==> config.mk <==
export PLATFORM = ihp-sg13g2
export DESIGN_NAME = rf_wb_arbiter_flat
export DESIGN_NICKNAME = d
export VERILOG_FILES = /design/src/rtl/rf_wb_arbiter_if.sv /design/src/rtl/rf_wb_arbiter.sv /design/src/flat_wrapper.sv
export SDC_FILE = /design/constraint.sdc
export NUM_CORES = 1
export LEC_CHECK = 0
export BUFFER_PORTS_ARGS = -buffer_cell sg13g2_buf_2
export CORE_ASPECT_RATIO = 0.7
export CORE_MARGIN = 18
export CORE_UTILIZATION = 53
export CTS_CLUSTER_SIZE = 4
export DETAILED_ROUTE_END_ITERATION = 12
export GPL_ROUTABILITY_DRIVEN = 0
export PLACE_DENSITY = 0.83
export SYNTH_ARGS = -nofsm -noshare
export SYNTH_HDL_FRONTEND = slang
export SYNTH_SLANG_ARGS = --single-unit
==> constraint.sdc <==
create_clock -name clk -period 1.45 [get_ports clk]
set_input_delay 0.0725 -clock clk [delete_from_list [all_inputs] [get_ports clk]]
set_output_delay 0.0725 -clock clk [all_outputs]
set_load 0.005 [all_outputs]
==> src/rtl/rf_wb_arbiter_if.sv <==
// Write-back bus between the result sources (pipeline WB, mul/div) and the regfile arbiter.
// The slave modport is the arbiter side; the master modport is the source/regfile/decode side.
interface rf_wb_arbiter_if;
  logic        a_valid;
  logic [4:0]  a_addr;
  logic [31:0] a_data;
  logic        b_valid;
  logic        b_ready;
  logic [4:0]  b_addr;
  logic [31:0] b_data;
  logic [4:0]  q_addr;
  logic        q_pending;
  logic        a_hold;
  logic        rf_write;
  logic [4:0]  rf_waddr;
  logic [31:0] rf_idata;
  logic        fwd_hit;
  logic [31:0] fwd_data;

  modport slave (
    input  a_valid, a_addr, a_data, b_valid, b_addr, b_data, q_addr,
    output b_ready, q_pending, a_hold, rf_write, rf_waddr, rf_idata, fwd_hit, fwd_data
  );

  modport master (
    output a_valid, a_addr, a_data, b_valid, b_addr, b_data, q_addr,
    input  b_ready, q_pending, a_hold, rf_write, rf_waddr, rf_idata, fwd_hit, fwd_data
  );
endinterface

==> src/rtl/rf_wb_arbiter.sv <==
// Register-file write-back arbiter: pipeline WB (A) has priority, mul/div results (B) are queued.
// Optional write forwarding to decode is enabled by defining RF_WB_FWD_EN.
module rf_wb_arbiter #(
  parameter int DEPTH      = 4,
  parameter int STARVE_MAX = 8
) (
  input  logic            clk,
  input  logic            rst_n,
  rf_wb_arbiter_if.slave  bus
);
  localparam int PW = $clog2(DEPTH);
  localparam int SW = (STARVE_MAX > 1) ? $clog2(STARVE_MAX) : 1;
  localparam logic [SW-1:0] STARVE_LIM = SW'(STARVE_MAX - 1);
  localparam logic [PW:0]   FULL_CNT   = (PW+1)'(DEPTH);

  logic [4:0]       mem_addr [DEPTH];
  logic [31:0]      mem_data [DEPTH];
  logic [DEPTH-1:0] live;
  logic [PW-1:0]    head;
  logic [PW-1:0]    tail;
  logic [PW:0]      count;
  logic [SW-1:0]    starve_cnt;
  logic             hold_q;

  logic             vld_p1;
  logic [4:0]       waddr_p1;
  logic [31:0]      wdata_p1;

  logic             a_act;
  logic             b_rdy;
  logic             push;
  logic             live_any;
  logic             do_pop;
  logic             pop_wr;
  logic             found;
  logic [PW-1:0]    sel;
  logic [PW-1:0]    idx;
  logic [PW:0]      nscan;
  logic [PW:0]      npop;
  logic [DEPTH-1:0] inval;
  logic [DEPTH-1:0] pend;

  function automatic logic [SW-1:0] sat_inc(input logic [SW-1:0] v);
    return (v == STARVE_LIM) ? v : v + SW'(1);
  endfunction

  assign a_act    = bus.a_valid && (bus.a_addr != 5'd0);
  assign b_rdy    = (count != FULL_CNT);
  assign push     = bus.b_valid && b_rdy && (bus.b_addr != 5'd0);
  assign live_any = |live;
  assign do_pop   = !a_act && (count != '0);
  assign pop_wr   = do_pop && found;
  assign npop     = do_pop ? nscan : '0;

  // Find the oldest live entry; dead entries ahead of it are retired in the same pop.
  always_comb begin
    found = 1'b0;
    sel   = head;
    idx   = head;
    nscan = '0;
    for (int i = 0; i < DEPTH; i++) begin
      idx = head + PW'(i);
      if (!found && ((PW+1)'(i) < count)) begin
        nscan = (PW+1)'(i + 1);
        if (live[idx]) begin
          found = 1'b1;
          sel   = idx;
        end
      end
    end
  end

  always_comb begin
    inval = '0;
    pend  = '0;
    for (int i = 0; i < DEPTH; i++) begin
      inval[i] = a_act && live[i] && (mem_addr[i] == bus.a_addr);
      pend[i]  = live[i] && (mem_addr[i] == bus.q_addr);
    end
  end

  always_ff @(posedge clk) begin
    if (push) begin
      mem_addr[tail] <= bus.b_addr;
      mem_data[tail] <= bus.b_data;
    end
  end

  always_ff @(posedge clk or negedge rst_n) begin
    if (!rst_n) begin
      head       <= '0;
      tail       <= '0;
      count      <= '0;
      live       <= '0;
      starve_cnt <= '0;
      hold_q     <= 1'b0;
    end else begin
      head  <= head + npop[PW-1:0];
      tail  <= tail + PW'(push);
      count <= count - npop + (PW+1)'(push);
      for (int i = 0; i < DEPTH; i++) begin
        if (inval[i]) live[i] <= 1'b0;
      end
      if (pop_wr) live[sel]  <= 1'b0;
      if (push)   live[tail] <= 1'b1;

      starve_cnt <= (a_act && live_any) ? sat_inc(starve_cnt) : '0;
      if (pop_wr || !live_any)
        hold_q <= 1'b0;
      else if (starve_cnt == STARVE_LIM)
        hold_q <= 1'b1;
    end
  end

  // Stage p1: registered regfile write port.
  always_ff @(posedge clk or negedge rst_n) begin
    if (!rst_n) begin
      vld_p1   <= 1'b0;
      waddr_p1 <= '0;
      wdata_p1 <= '0;
    end else if (a_act) begin
      vld_p1   <= 1'b1;
      waddr_p1 <= bus.a_addr;
      wdata_p1 <= bus.a_data;
    end else if (pop_wr) begin
      vld_p1   <= 1'b1;
      waddr_p1 <= mem_addr[sel];
      wdata_p1 <= mem_data[sel];
    end else begin
      vld_p1   <= 1'b0;
    end
  end

  assign bus.b_ready   = b_rdy;
  assign bus.q_pending = (|pend) && (bus.q_addr != 5'd0);
  assign bus.a_hold    = hold_q;
  assign bus.rf_write  = vld_p1;
  assign bus.rf_waddr  = waddr_p1;
  assign bus.rf_idata  = wdata_p1;

`ifdef RF_WB_FWD_EN
  logic fwd_hit_c;
  assign fwd_hit_c    = vld_p1 && (waddr_p1 == bus.q_addr) && (bus.q_addr != 5'd0);
  assign bus.fwd_hit  = fwd_hit_c;
  assign bus.fwd_data = fwd_hit_c ? wdata_p1 : '0;
`else
  assign bus.fwd_hit  = 1'b0;
  assign bus.fwd_data = '0;
`endif

endmodule

==> src/flat_wrapper.sv <==
// flat-port wrapper written by rule: the top's interface ports become plain ports
module rf_wb_arbiter_flat 
#(
  parameter int DEPTH      = 4,
  parameter int STARVE_MAX = 8
)
  (clk, rst_n, bus_a_valid, bus_a_addr, bus_a_data, bus_b_valid, bus_b_addr, bus_b_data, bus_q_addr, bus_b_ready, bus_q_pending, bus_a_hold, bus_rf_write, bus_rf_waddr, bus_rf_idata, bus_fwd_hit, bus_fwd_data);
  rf_wb_arbiter_if bus_i ();
  input  logic clk;
  input  logic rst_n;
  input wire logic [$bits(bus_i.a_valid)-1:0] bus_a_valid;
  input wire logic [$bits(bus_i.a_addr)-1:0] bus_a_addr;
  input wire logic [$bits(bus_i.a_data)-1:0] bus_a_data;
  input wire logic [$bits(bus_i.b_valid)-1:0] bus_b_valid;
  input wire logic [$bits(bus_i.b_addr)-1:0] bus_b_addr;
  input wire logic [$bits(bus_i.b_data)-1:0] bus_b_data;
  input wire logic [$bits(bus_i.q_addr)-1:0] bus_q_addr;
  output wire logic [$bits(bus_i.b_ready)-1:0] bus_b_ready;
  output wire logic [$bits(bus_i.q_pending)-1:0] bus_q_pending;
  output wire logic [$bits(bus_i.a_hold)-1:0] bus_a_hold;
  output wire logic [$bits(bus_i.rf_write)-1:0] bus_rf_write;
  output wire logic [$bits(bus_i.rf_waddr)-1:0] bus_rf_waddr;
  output wire logic [$bits(bus_i.rf_idata)-1:0] bus_rf_idata;
  output wire logic [$bits(bus_i.fwd_hit)-1:0] bus_fwd_hit;
  output wire logic [$bits(bus_i.fwd_data)-1:0] bus_fwd_data;
  assign bus_i.a_valid = bus_a_valid;
  assign bus_i.a_addr = bus_a_addr;
  assign bus_i.a_data = bus_a_data;
  assign bus_i.b_valid = bus_b_valid;
  assign bus_i.b_addr = bus_b_addr;
  assign bus_i.b_data = bus_b_data;
  assign bus_i.q_addr = bus_q_addr;
  assign bus_b_ready = bus_i.b_ready;
  assign bus_q_pending = bus_i.q_pending;
  assign bus_a_hold = bus_i.a_hold;
  assign bus_rf_write = bus_i.rf_write;
  assign bus_rf_waddr = bus_i.rf_waddr;
  assign bus_rf_idata = bus_i.rf_idata;
  assign bus_fwd_hit = bus_i.fwd_hit;
  assign bus_fwd_data = bus_i.fwd_data;
  rf_wb_arbiter #(.DEPTH(DEPTH), .STARVE_MAX(STARVE_MAX)) u_core (.clk(clk), .rst_n(rst_n), .bus(bus_i));
endmodule
==> results of run 1 <==
[state kept, by name (all words and copies together), names as in the netlist]
signal,count
u_core.bus.a_hold,1
u_core.bus.rf_idata,32
u_core.bus.rf_waddr,5
u_core.bus.rf_write,1
u_core.count,3
u_core.head,2
u_core.live,4
u_core.mem_addr,20
u_core.mem_data,128
u_core.starve_cnt,3
u_core.tail,2
[through the flow]
stage | instances | hold WS, ns | utilization (%) | cell area [sq um] | power (mW)
floorplan | 1107 | 0.1695 | - | 21050 | 20.85
global placement | 1287 | 0.2882 | 61.84 | 22570 | 23.33
detailed placement | 1287 | 0.2920 | 61.84 | 22570 | 23.64
CTS | 1437 | 0.0008288 | 73.48 | 26820 | 32.87
global route | 1447 | 0.006916 | 75.39 | 27520 | 35.63
finish | 1447 | 0.01283 | 75.39 | 27520 | 34.39
[cell families (layout without fill, tap and decap cells)]
kind of cell	after synthesis	in the layout	share of synthesized area, %
and+or+nand+nor	275	275	14.31
muxes	225	225	21.06
DFF	201	201	49.92
buffers and inverters	116	456	7.708
AOI/OAI and AO/OA	58	58	3.171
xor gates and xnor gates	51	51	3.753
other	2	181	0.07358
[what timing repair did]
item | CTS | global route
hold endpoints to repair | 171 | 0
endpoints found under the setup margin | 181 | 185
setup buffers | 13 | 19
cloned | 0 | 0
resized for setup | 49 | 83
hold buffers | 65 | 0
pin swaps | 29 | 32
[layer usage]
metal   GRT usage, %  share of wire (%)
Metal5             0              0.051
Metal4       0.09114                2.4
Metal3         17.34                 43
Metal2         27.10                 54
[worst max-delay path: cells and delay by family, from the launching register on]
kind / cells / cell delay [ns]
mux: 1 / 0.18
simple gates: 5 / 0.50
compound gates: 2 / 0.40
flops: 1 / 0.23
buf+inv: 3 / 0.30
[cells in the final DEF, fill, tap and decap left out, types with 23 or more instances in the layout]
cell	synthesis	final
nor3_1	39	29
tielo	1	33
buf_1	55	92
xor2_1	31	31
o21ai_1	23	23
tiehi	1	148
nor2_1	86	59
buf_8	15	53
nor4_2	33	33
buf_16	8	68
mux2_2	40	41
mux2_1	185	184
buf_2	13	145
nor2_2	35	62
dfrbpq_1	201	192
dlygate4sd3_1	0	65
[worst max path at each step]
stage                                         end  slack [ns]  cells after the start
after floorplan           u_core.bus.rf_idata[14]       -0.09                     12
after global placement     u_core.bus.rf_waddr[4]       -0.28                     11
after detailed placement   u_core.bus.rf_waddr[2]       -0.30                     11
after CTS                 u_core.bus.rf_idata[20]       -0.21                     11
after global routing      u_core.bus.rf_idata[25]       -0.38                     11
final                     u_core.bus.rf_idata[21]       -0.30                     11
[final cells by class]
| class | count | share of cell area, % |
|---|---|---|
| Sequential cell | 201 | 35.84 |
| Multi-Input combinational cell | 609 | 31.17 |
| Timing Repair Buffer | 375 | 17.84 |
| Clock buffer | 70 | 10.13 |
| Tie cell | 181 | 4.774 |
| Inverter | 9 | 0.1978 |
| Clock inverter | 2 | 0.04615 |
[where the power goes]
group          switching (mW)  total (mW)  internal (mW)
Sequential               1.38        12.8           11.4
Clock                    2.27        8.32           6.05
Combinational            5.28        13.3           7.98
Total                    8.94        34.4           25.4
==> results.cfg, run 1 <==
[outcome]
outcome = finished, violations left
violations = setup timing

[timing]
worst_slack_ns = -0.3044
finClkSkew_ns = 0.008606
finalCritPeriodShare_pct = 121.0
setup_tns_ns = -10.85
maxSlewHeadroom_pct = 85.85
rsz0062_at_grt = yes
hold_viol_final = 0
worstMarginPinSlew_ns = 0.3547
drv_fanout = 0
fin_crit_ns = 1.754
report.final.slew_viol_count = 0
setup_viol_count_final = 43
fmaxAchievable_ghz = 0.5700

[floorplan]
start_util_pct = 54.04
tap_cells = 0
pin_count = 157
die_area_sq_um = 52630
core_area_sq_um = 36500
die_width_um = 266.6
die_y_um = 197.4
fp-row-count = 42

[route]
post_drt_wl_per_cell_um = 31.43
wl_metal4_um = 1110
vias_per_cell = 5.800
wl_metal2_um = 24770
drt_iter0_drc = 445
num_vias = 8392
wl_metal3_um = 19580
routed_wl_um = 45480
detail-route-antenna-nets = 0
first_pass_iters = 5
drc = 0

[synth]
syn_avg_cell_area_sq_um = 21.26
synth-seq-area-share_pct = 49.92
synth_top_area_share_pct = 49.92
synth.most_common_cell = dfrbpq_1
synth_ff_type = dfrbpq_1
yosysWarningCount = 1
synth_seq_cells = 201
synth_cell_types = 37
synthCells = 928
netlist_area_sq_um = 19730
synth_top_area_cell = dfrbpq_1
synth_area_leaders = dfrbpq_1, mux2_1, mux2_2
ys_top_cells_by_count = dfrbpq_1, mux2_1, nor2_1, buf_1, mux2_2

[setup_path]
cp.required_ns = 1.62
reg2reg_depth = 11
crit_chain = buf_2 -> mux2_2 -> a221oi_1 -> a221oi_1 -> nor3_2 -> nor2_2 -> nand2_2 -> buf_8 -> buf_16 -> nor2_2 -> nor4_2
cp.arrival_ns = 1.93
worst_setup_path_end_kind = flop
timing.rr.start = u_core.head[1]
worst_setup_path_start_kind = flop
critPathKind = flop to flop
cp_max_fo = 7
startpoint = u_core.head[1]
cpMaxStageDelayCell = a221oi_1
reg2reg_to = u_core.bus.rf_idata[21]
ff2ff_setup_slack_ns = -0.30
slowest_delay_ns = 0.26

[grt]
grt_pass1_vias = 8913
grt_max_degree = 9
grt_pass1_wl_um = 66950
antenna_found_initial = 0
grt_overflow = 0
grt_util_all_layers_pct = 10.85

[layout]
syn_to_final_growth_pct = 39.51
nNetsFinal = 1520
nFillCells = 1314
num_antenna_cells = 0
ff_latch_area_sq_um = 9863
drive_gt1_share_pct = 32.20
multi_input_area_sq_um = 8577

[hold_path]
worstHoldEndpoint = u_core.bus.rf_idata[27]
min_path_cells = 3
worstHoldPathType = primary input to flop
holdCritStartpoint = bus_a_data[27]

[clock_network]
cts_sinks = 201
cts_root_buf = buf_8
cts_buffers = 60
clock_latency_ns = 0.32
cts_htree_levels = 3
cts_tree = built
cts_buffer_depth = 3
clk_pin_slew_worst_paths_ns = 0.02

[place]
dp_hpwl_um = 30860
post-place-ws_ns = -0.2971
port_buffers = 123

[power_and_ir_drop]
powerDensity_nw_per_um2 = 1250
leakagePower_nw = 864.4
ir_worst_vdd_mv = 15.39

[flow_run]
cap_violations = 0
Note: power is estimated with default switching activity, not from simulation.
==> run 2: changes to the inputs <==
Settings changed: BUFFER_PORTS_ARGS -buffer_cell sg13g2_buf_2 to unset, CORE_UTILIZATION 53 to 45, DONT_BUFFER_PORTS set to 1, PLACE_DENSITY 0.83 to 0.67.
==> run 2 against run 1 <==
Net effect: the run ends with fanout limit, setup timing unresolved; largest cell class unchanged; clock skew increased by 0.0020 ns; final cell count shrank 6.4%; count of clock-buffer cells in the layout unchanged; utilization down 13 points; register-to-register slack improved by 0.06 ns; sequential share of layout area up 0.35 points; non-clock buffer count fell by 93; critical path depth increased by 2; worst hold slack better by 0.056 ns.
==> results.cfg, run 2 (same netlist as run 1, synthesis figures left out) <==
[clock_network]
cts_buffer_depth = 3
cts_htree_levels = 3
clock_latency_ns = 0.33
clk_pin_slew_worst_paths_ns = 0.02
cts_root_buf = buf_8
cts_tree = built
cts_sinks = 201
cts_buffers = 60

[grt]
grt_overflow = 0
grt_pass1_vias = 8493
grt_util_all_layers_pct = 8.830
grt_max_degree = 54
grt_pass1_wl_um = 62010
antenna_found_initial = 0

[setup_path]
crit_chain = buf_8 -> nor2b_2 -> buf_2 -> mux2_1 -> a221oi_1 -> nor3_2 -> nor2_2 -> nand2b_2 -> buf_8 -> buf_2 -> buf_8 -> nor2_2 -> nor4_2
worst_setup_path_end_kind = flop
slowest_delay_ns = 0.22
critical-path-top-delay-family = simple AND/OR/NAND/NOR gates
timing.rr.start = u_core.head[1]
reg2reg_to = u_core.bus.rf_idata[31]
cp.required_ns = 1.66
critPathKind = flop to flop
cpMaxStageDelayCell = a221oi_1
crit_top_cell = buf_8
critPathBufInv = 5
cp_max_fo = 7
reg2reg_depth = 13
ff2ff_setup_slack_ns = -0.24
cp.arrival_ns = 1.90
worst_setup_path_start_kind = flop

[layout]
mostFrequentLayoutCells = dfrbpq_1, mux2_1, tiehi
nNetsFinal = 1427
largest_reg_flops = 128
top_register = u_core.mem_data
nFillCells = 2015
num_antenna_cells = 0
fin_cells = 1354
layout_commonest_cell = dfrbpq_1
syn_to_final_growth_pct = 38.14
final_util_pct = 62.79
drive_gt1_share_pct = 25.92
final_area_sq_um = 27250

[route]
vias_per_cell = 5.677
post_drt_wl_per_cell_um = 30.65
routed_wl_um = 41510
drt_iter0_drc = 254
drc = 0
first_pass_iters = 4
detail-route-antenna-nets = 0
num_vias = 7686

[timing]
maxSlewHeadroom_pct = 89.25
fmaxAchievable_ghz = 0.5911
worst_slack_ns = -0.2418
finalCritPeriodShare_pct = 116.7
setup_viol_count_final = 41
report.final.slew_viol_count = 0
drv_fanout = 1
fin_crit_ns = 1.692
hold_viol_final = 0
rsz0062_at_grt = yes
worstMarginPinSlew_ns = 0.2695
finClkSkew_ns = 0.01062

[outcome]
outcome = finished, violations left
violations = fanout limit, setup timing

[place]
placedCellCount = 1151
post-place-ws_ns = -0.2576
port_buffers = 0
dp_hpwl_um = 29260
place_area_sq_um = 21460

[power_and_ir_drop]
ir_worst_vdd_mv = 26.42
power_mw = 34.28
leakagePower_nw = 1286
powerDensity_nw_per_um2 = 1258

[floorplan]
fp-row-count = 46
die_y_um = 211.2
die_area_sq_um = 60450
core_area_sq_um = 43400
pin_count = 157
start_util_pct = 45.45
tap_cells = 0
die_width_um = 286.2

[flow_run]
cap_violations = 0

[hold_path]
holdCritStartpoint = bus_a_addr[3]
worstHoldPathType = primary input to flop
min_path_cells = 4
worstHoldEndpoint = u_core.live[3]
## run 2: cell types whose count changed in the layout (fill, tap and decap cells not counted), moves of 2 or more
cell / previous run / this run
buf_1: 92 / 103
buf_16: 68 / 88
buf_2: 145 / 28
buf_4: 22 / 12
buf_8: 53 / 40
dlygate4sd3_1: 65 / 81
nand2b_1: 4 / 6
nand2b_2: 5 / 3
nor2_1: 59 / 47
nor2_2: 62 / 74
nor3_1: 29 / 34
nor3_2: 12 / 7
## run 2: area by class of cell
| type | count | area (sq um) | share of cell area, % |
|---|---|---|---|
| Tie cell | 181 | 1314 | 4.821 |
| Clock buffer | 70 | 2789 | 10.23 |
| Inverter | 9 | 59.88 | 0.2197 |
| Multi-Input combinational cell | 609 | 8568 | 31.44 |
| Clock inverter | 2 | 12.70 | 0.04661 |
| Timing Repair Buffer | 282 | 4645 | 17.05 |
| Sequential cell | 201 | 9863 | 36.19 |
## run 2: timing repair
action	CTS	global route
gates resized for setup	61	92
pin swaps	11	46
hold buffers	80	2
setup endpoints to repair	169	162
hold endpoints to repair	239	53
setup buffers	18	43
## run 2: power by group
group | internal, mW | total (mW) | switching (mW)
Combinational | 8.26 | 13.2 | 4.95
Clock | 6.05 | 8.31 | 2.27
Sequential | 11.4 | 12.8 | 1.34
## run 2: worst min-delay path, cell delays in order
cell and delay, ns:
xnor2_1 0.05, nand3_1 0.05, o21ai_1 0.07, o21ai_1 0.09
## run 2: worst max-delay path by stage
| stage | startpoint | endpoint | cells after the start |
|---|---|---|---|
| after floorplan | u_core.head[1] | u_core.bus.rf_idata[14] | 12 |
| after global placement | u_core.live[0] | u_core.live[1] | 11 |
| after detailed placement | u_core.head[1] | u_core.live[1] | 11 |
| after CTS | u_core.head[1] | u_core.bus.rf_idata[17] | 12 |
| after global routing | u_core.head[1] | u_core.bus.rf_idata[31] | 12 |
| final | u_core.head[1] | u_core.bus.rf_idata[31] | 13 |
## run 2: through the flow
step,hold slack [ns],setup TNS [ns]
floorplan,0.1695,-2.841
global placement,0.1926,-15.12
detailed placement,0.1972,-19.16
CTS,-0.1384,-6.291
global route,0.06489,-17.78
finish,0.06874,-8.077
## run 2: layer usage
metal	vias up	global-route usage [%]	routed length [um]
Metal5	-	0	25
Metal4	2	0	460
Metal3	102	15.92	19760
Metal2	3548	19.70	21260
Metal1	4034	-	-
==> run 3: changes to the inputs <==
Settings changed: SKIP_CTS_REPAIR_TIMING set to 1, TNS_END_PERCENT set to 30.
==> run 3 against run 2 <==
Net effect: the run still ends with fanout limit, setup timing unresolved; worst hold slack gained 0.027 ns; sequential power is essentially flat; final cell count shrank 2.1%; clock power is essentially flat.
==> results.cfg, run 3 (same netlist as run 1, synthesis figures left out) <==
[outcome]
outcome = finished, violations left
violations = fanout limit, setup timing

[floorplan]
die_y_um = 211.2
die_width_um = 286.2
core_area_sq_um = 43400
pin_count = 157
tap_cells = 0
die_area_sq_um = 60450
fp-row-count = 46
start_util_pct = 45.45

[route]
vias_per_cell = 5.671
routed_wl_um = 40750
detail-route-antenna-nets = 0
first_pass_iters = 4
drt_iter0_drc = 225
drc = 0
num_vias = 7514
post_drt_wl_per_cell_um = 30.75

[power_and_ir_drop]
p_int_mw = 24.97
powerDensity_nw_per_um2 = 1254
power_frac_clock_pct = 25.0
power_frac_comb_pct = 36.6
ir_worst_vdd_mv = 19.07
power.net_switching_mw = 8.252
p_seq_share_pct = 38.4
leakagePower_nw = 1313
p_sw_share_pct = 24.84
power_mw = 33.22

[layout]
syn_to_final_growth_pct = 34.34
nNetsFinal = 1398
final_area_sq_um = 26500
fin_cells = 1325
num_antenna_cells = 0
final_util_pct = 61.06
largest_reg_flops = 128
drive_gt1_share_pct = 24.38
top_register = u_core.mem_data
mostFrequentLayoutCells = dfrbpq_1, mux2_1, tiehi
layout_commonest_cell = dfrbpq_1

[setup_path]
critical-path-top-delay-family = simple AND/OR/NAND/NOR gates
startpoint = u_core.head[1]
crit_chain = mux2_2 -> a221oi_1 -> a221oi_1 -> nor3_2 -> nor2_2 -> buf_8 -> nand2b_2 -> buf_8 -> buf_16 -> nor2_2 -> nor4_2
timing.rr.start = u_core.head[1]
worst_setup_path_end_kind = flop
cp.arrival_ns = 1.87
worst_setup_path_start_kind = flop
critPathKind = flop to flop
slowest_delay_ns = 0.25
cp.required_ns = 1.62
cpMaxStageDelayCell = dfrbpq_2
cp_max_fo = 8
critPathBufInv = 3

[timing]
worst_slack_ns = -0.2503
setup_viol_count_final = 44
maxSlewHeadroom_pct = 86.09
fmaxAchievable_ghz = 0.5881
finalCritPeriodShare_pct = 117.3
drv_fanout = 1
worstMarginPinSlew_ns = 0.3487
fin_crit_ns = 1.700
finClkSkew_ns = 0.009360
report.final.slew_viol_count = 0
hold_viol_final = 0
rsz0062_at_grt = yes
whs_ns = 0.09591

[grt]
grt_util_all_layers_pct = 8.287
grt_max_degree = 54
grt_pass1_wl_um = 57840
grt_pass1_vias = 7827
antenna_found_initial = 0
grt_overflow = 0

[clock_network]
cts_htree_levels = 3
cts_tree = built
cts_buffer_depth = 3
cts_sinks = 201
clock_latency_ns = 0.33
clk_pin_slew_worst_paths_ns = 0.02
cts_buffers = 60
cts_root_buf = buf_8

[hold_path]
holdCritStartpoint = bus_a_addr[0]
worstHoldPathType = primary input to flop

[place]
place_area_sq_um = 21420
dp_hpwl_um = 28890
port_buffers = 0
placedCellCount = 1144

[flow_run]
cap_violations = 0
run 3: changes by cell type in the layout (fill, tap and decap cells not counted), moves of 4 or more:
cell    before  now
buf_1      103   86
buf_8       40   47
buf_4       12   16
buf_16      88   72
buf_2       28   22
nor2_2      74   58
nor2_1      47   63
run 3: power by group through the flow:
stage	Combinational [mW]	Clock (mW)	Sequential, mW
4_1_cts	10.5	8.37	12.7
3_5_place_dp	10.4	0	12.8
2_1_floorplan	8.66	0	12.2
5_1_grt	13.0	8.63	13.0
6_report	12.2	8.32	12.7
3_3_place_gp	10.3	0	12.8
run 3: final timing paths:
| kind | cells past startpoint | slack [ns] | end |
|---|---|---|---|
| max | 11 | -0.25 | u_core.bus.rf_idata[19] |
| min | 4 | 0.1 | u_core.live[0] |
| max reg2reg | 11 | -0.25 | u_core.bus.rf_idata[19] |
| min reg2reg | 2 | 0.31 | u_core.starve_cnt[2] |
| max in group asynchronous | 2 | 0.92 | u_core.bus.rf_idata[19] |
| min in group asynchronous | 2 | 0.48 | u_core.bus.rf_idata[31] |
run 3: layout make-up:
cell class	count	area [sq um]
Clock inverter	2	12.70
Sequential cell	201	9859
Timing Repair Buffer	253	3948
Tie cell	181	1314
Multi-Input combinational cell	609	8517
Fill cell	2081	16900
Clock buffer	70	2789
Inverter	9	61.69
run 3: per-stage QoR:
step	setup slack [ns]	TNS (ns)
after detailed placement	-0.3182	-18.02
after CTS	-0.3432	-20.96
after global routing	-0.3658	-13.43
after global placement	-0.3016	-16.31
final	-0.2503	-8.908
after floorplan	-0.08732	-2.841
run 3: per-layer routing:
| layer | global-route usage (%) | wire [um] | part of all wire (%) |
|---|---|---|---|
| Metal4 | 0 | 476 | 1.2 |
| Metal5 | 0 | 3 | 0.0074 |
| Metal3 | 15.38 | 19750 | 48 |
| Metal2 | 17.93 | 20510 | 50 |
run 3: worst reg2reg max path: cells and delay by family (launching register included):
| kind | cells | stage delay [ns] |
|---|---|---|
| mux | 1 | 0.23 |
| flops | 1 | 0.25 |
| buf+inv | 3 | 0.30 |
| compound gates | 2 | 0.32 |
| simple gates | 5 | 0.45 |
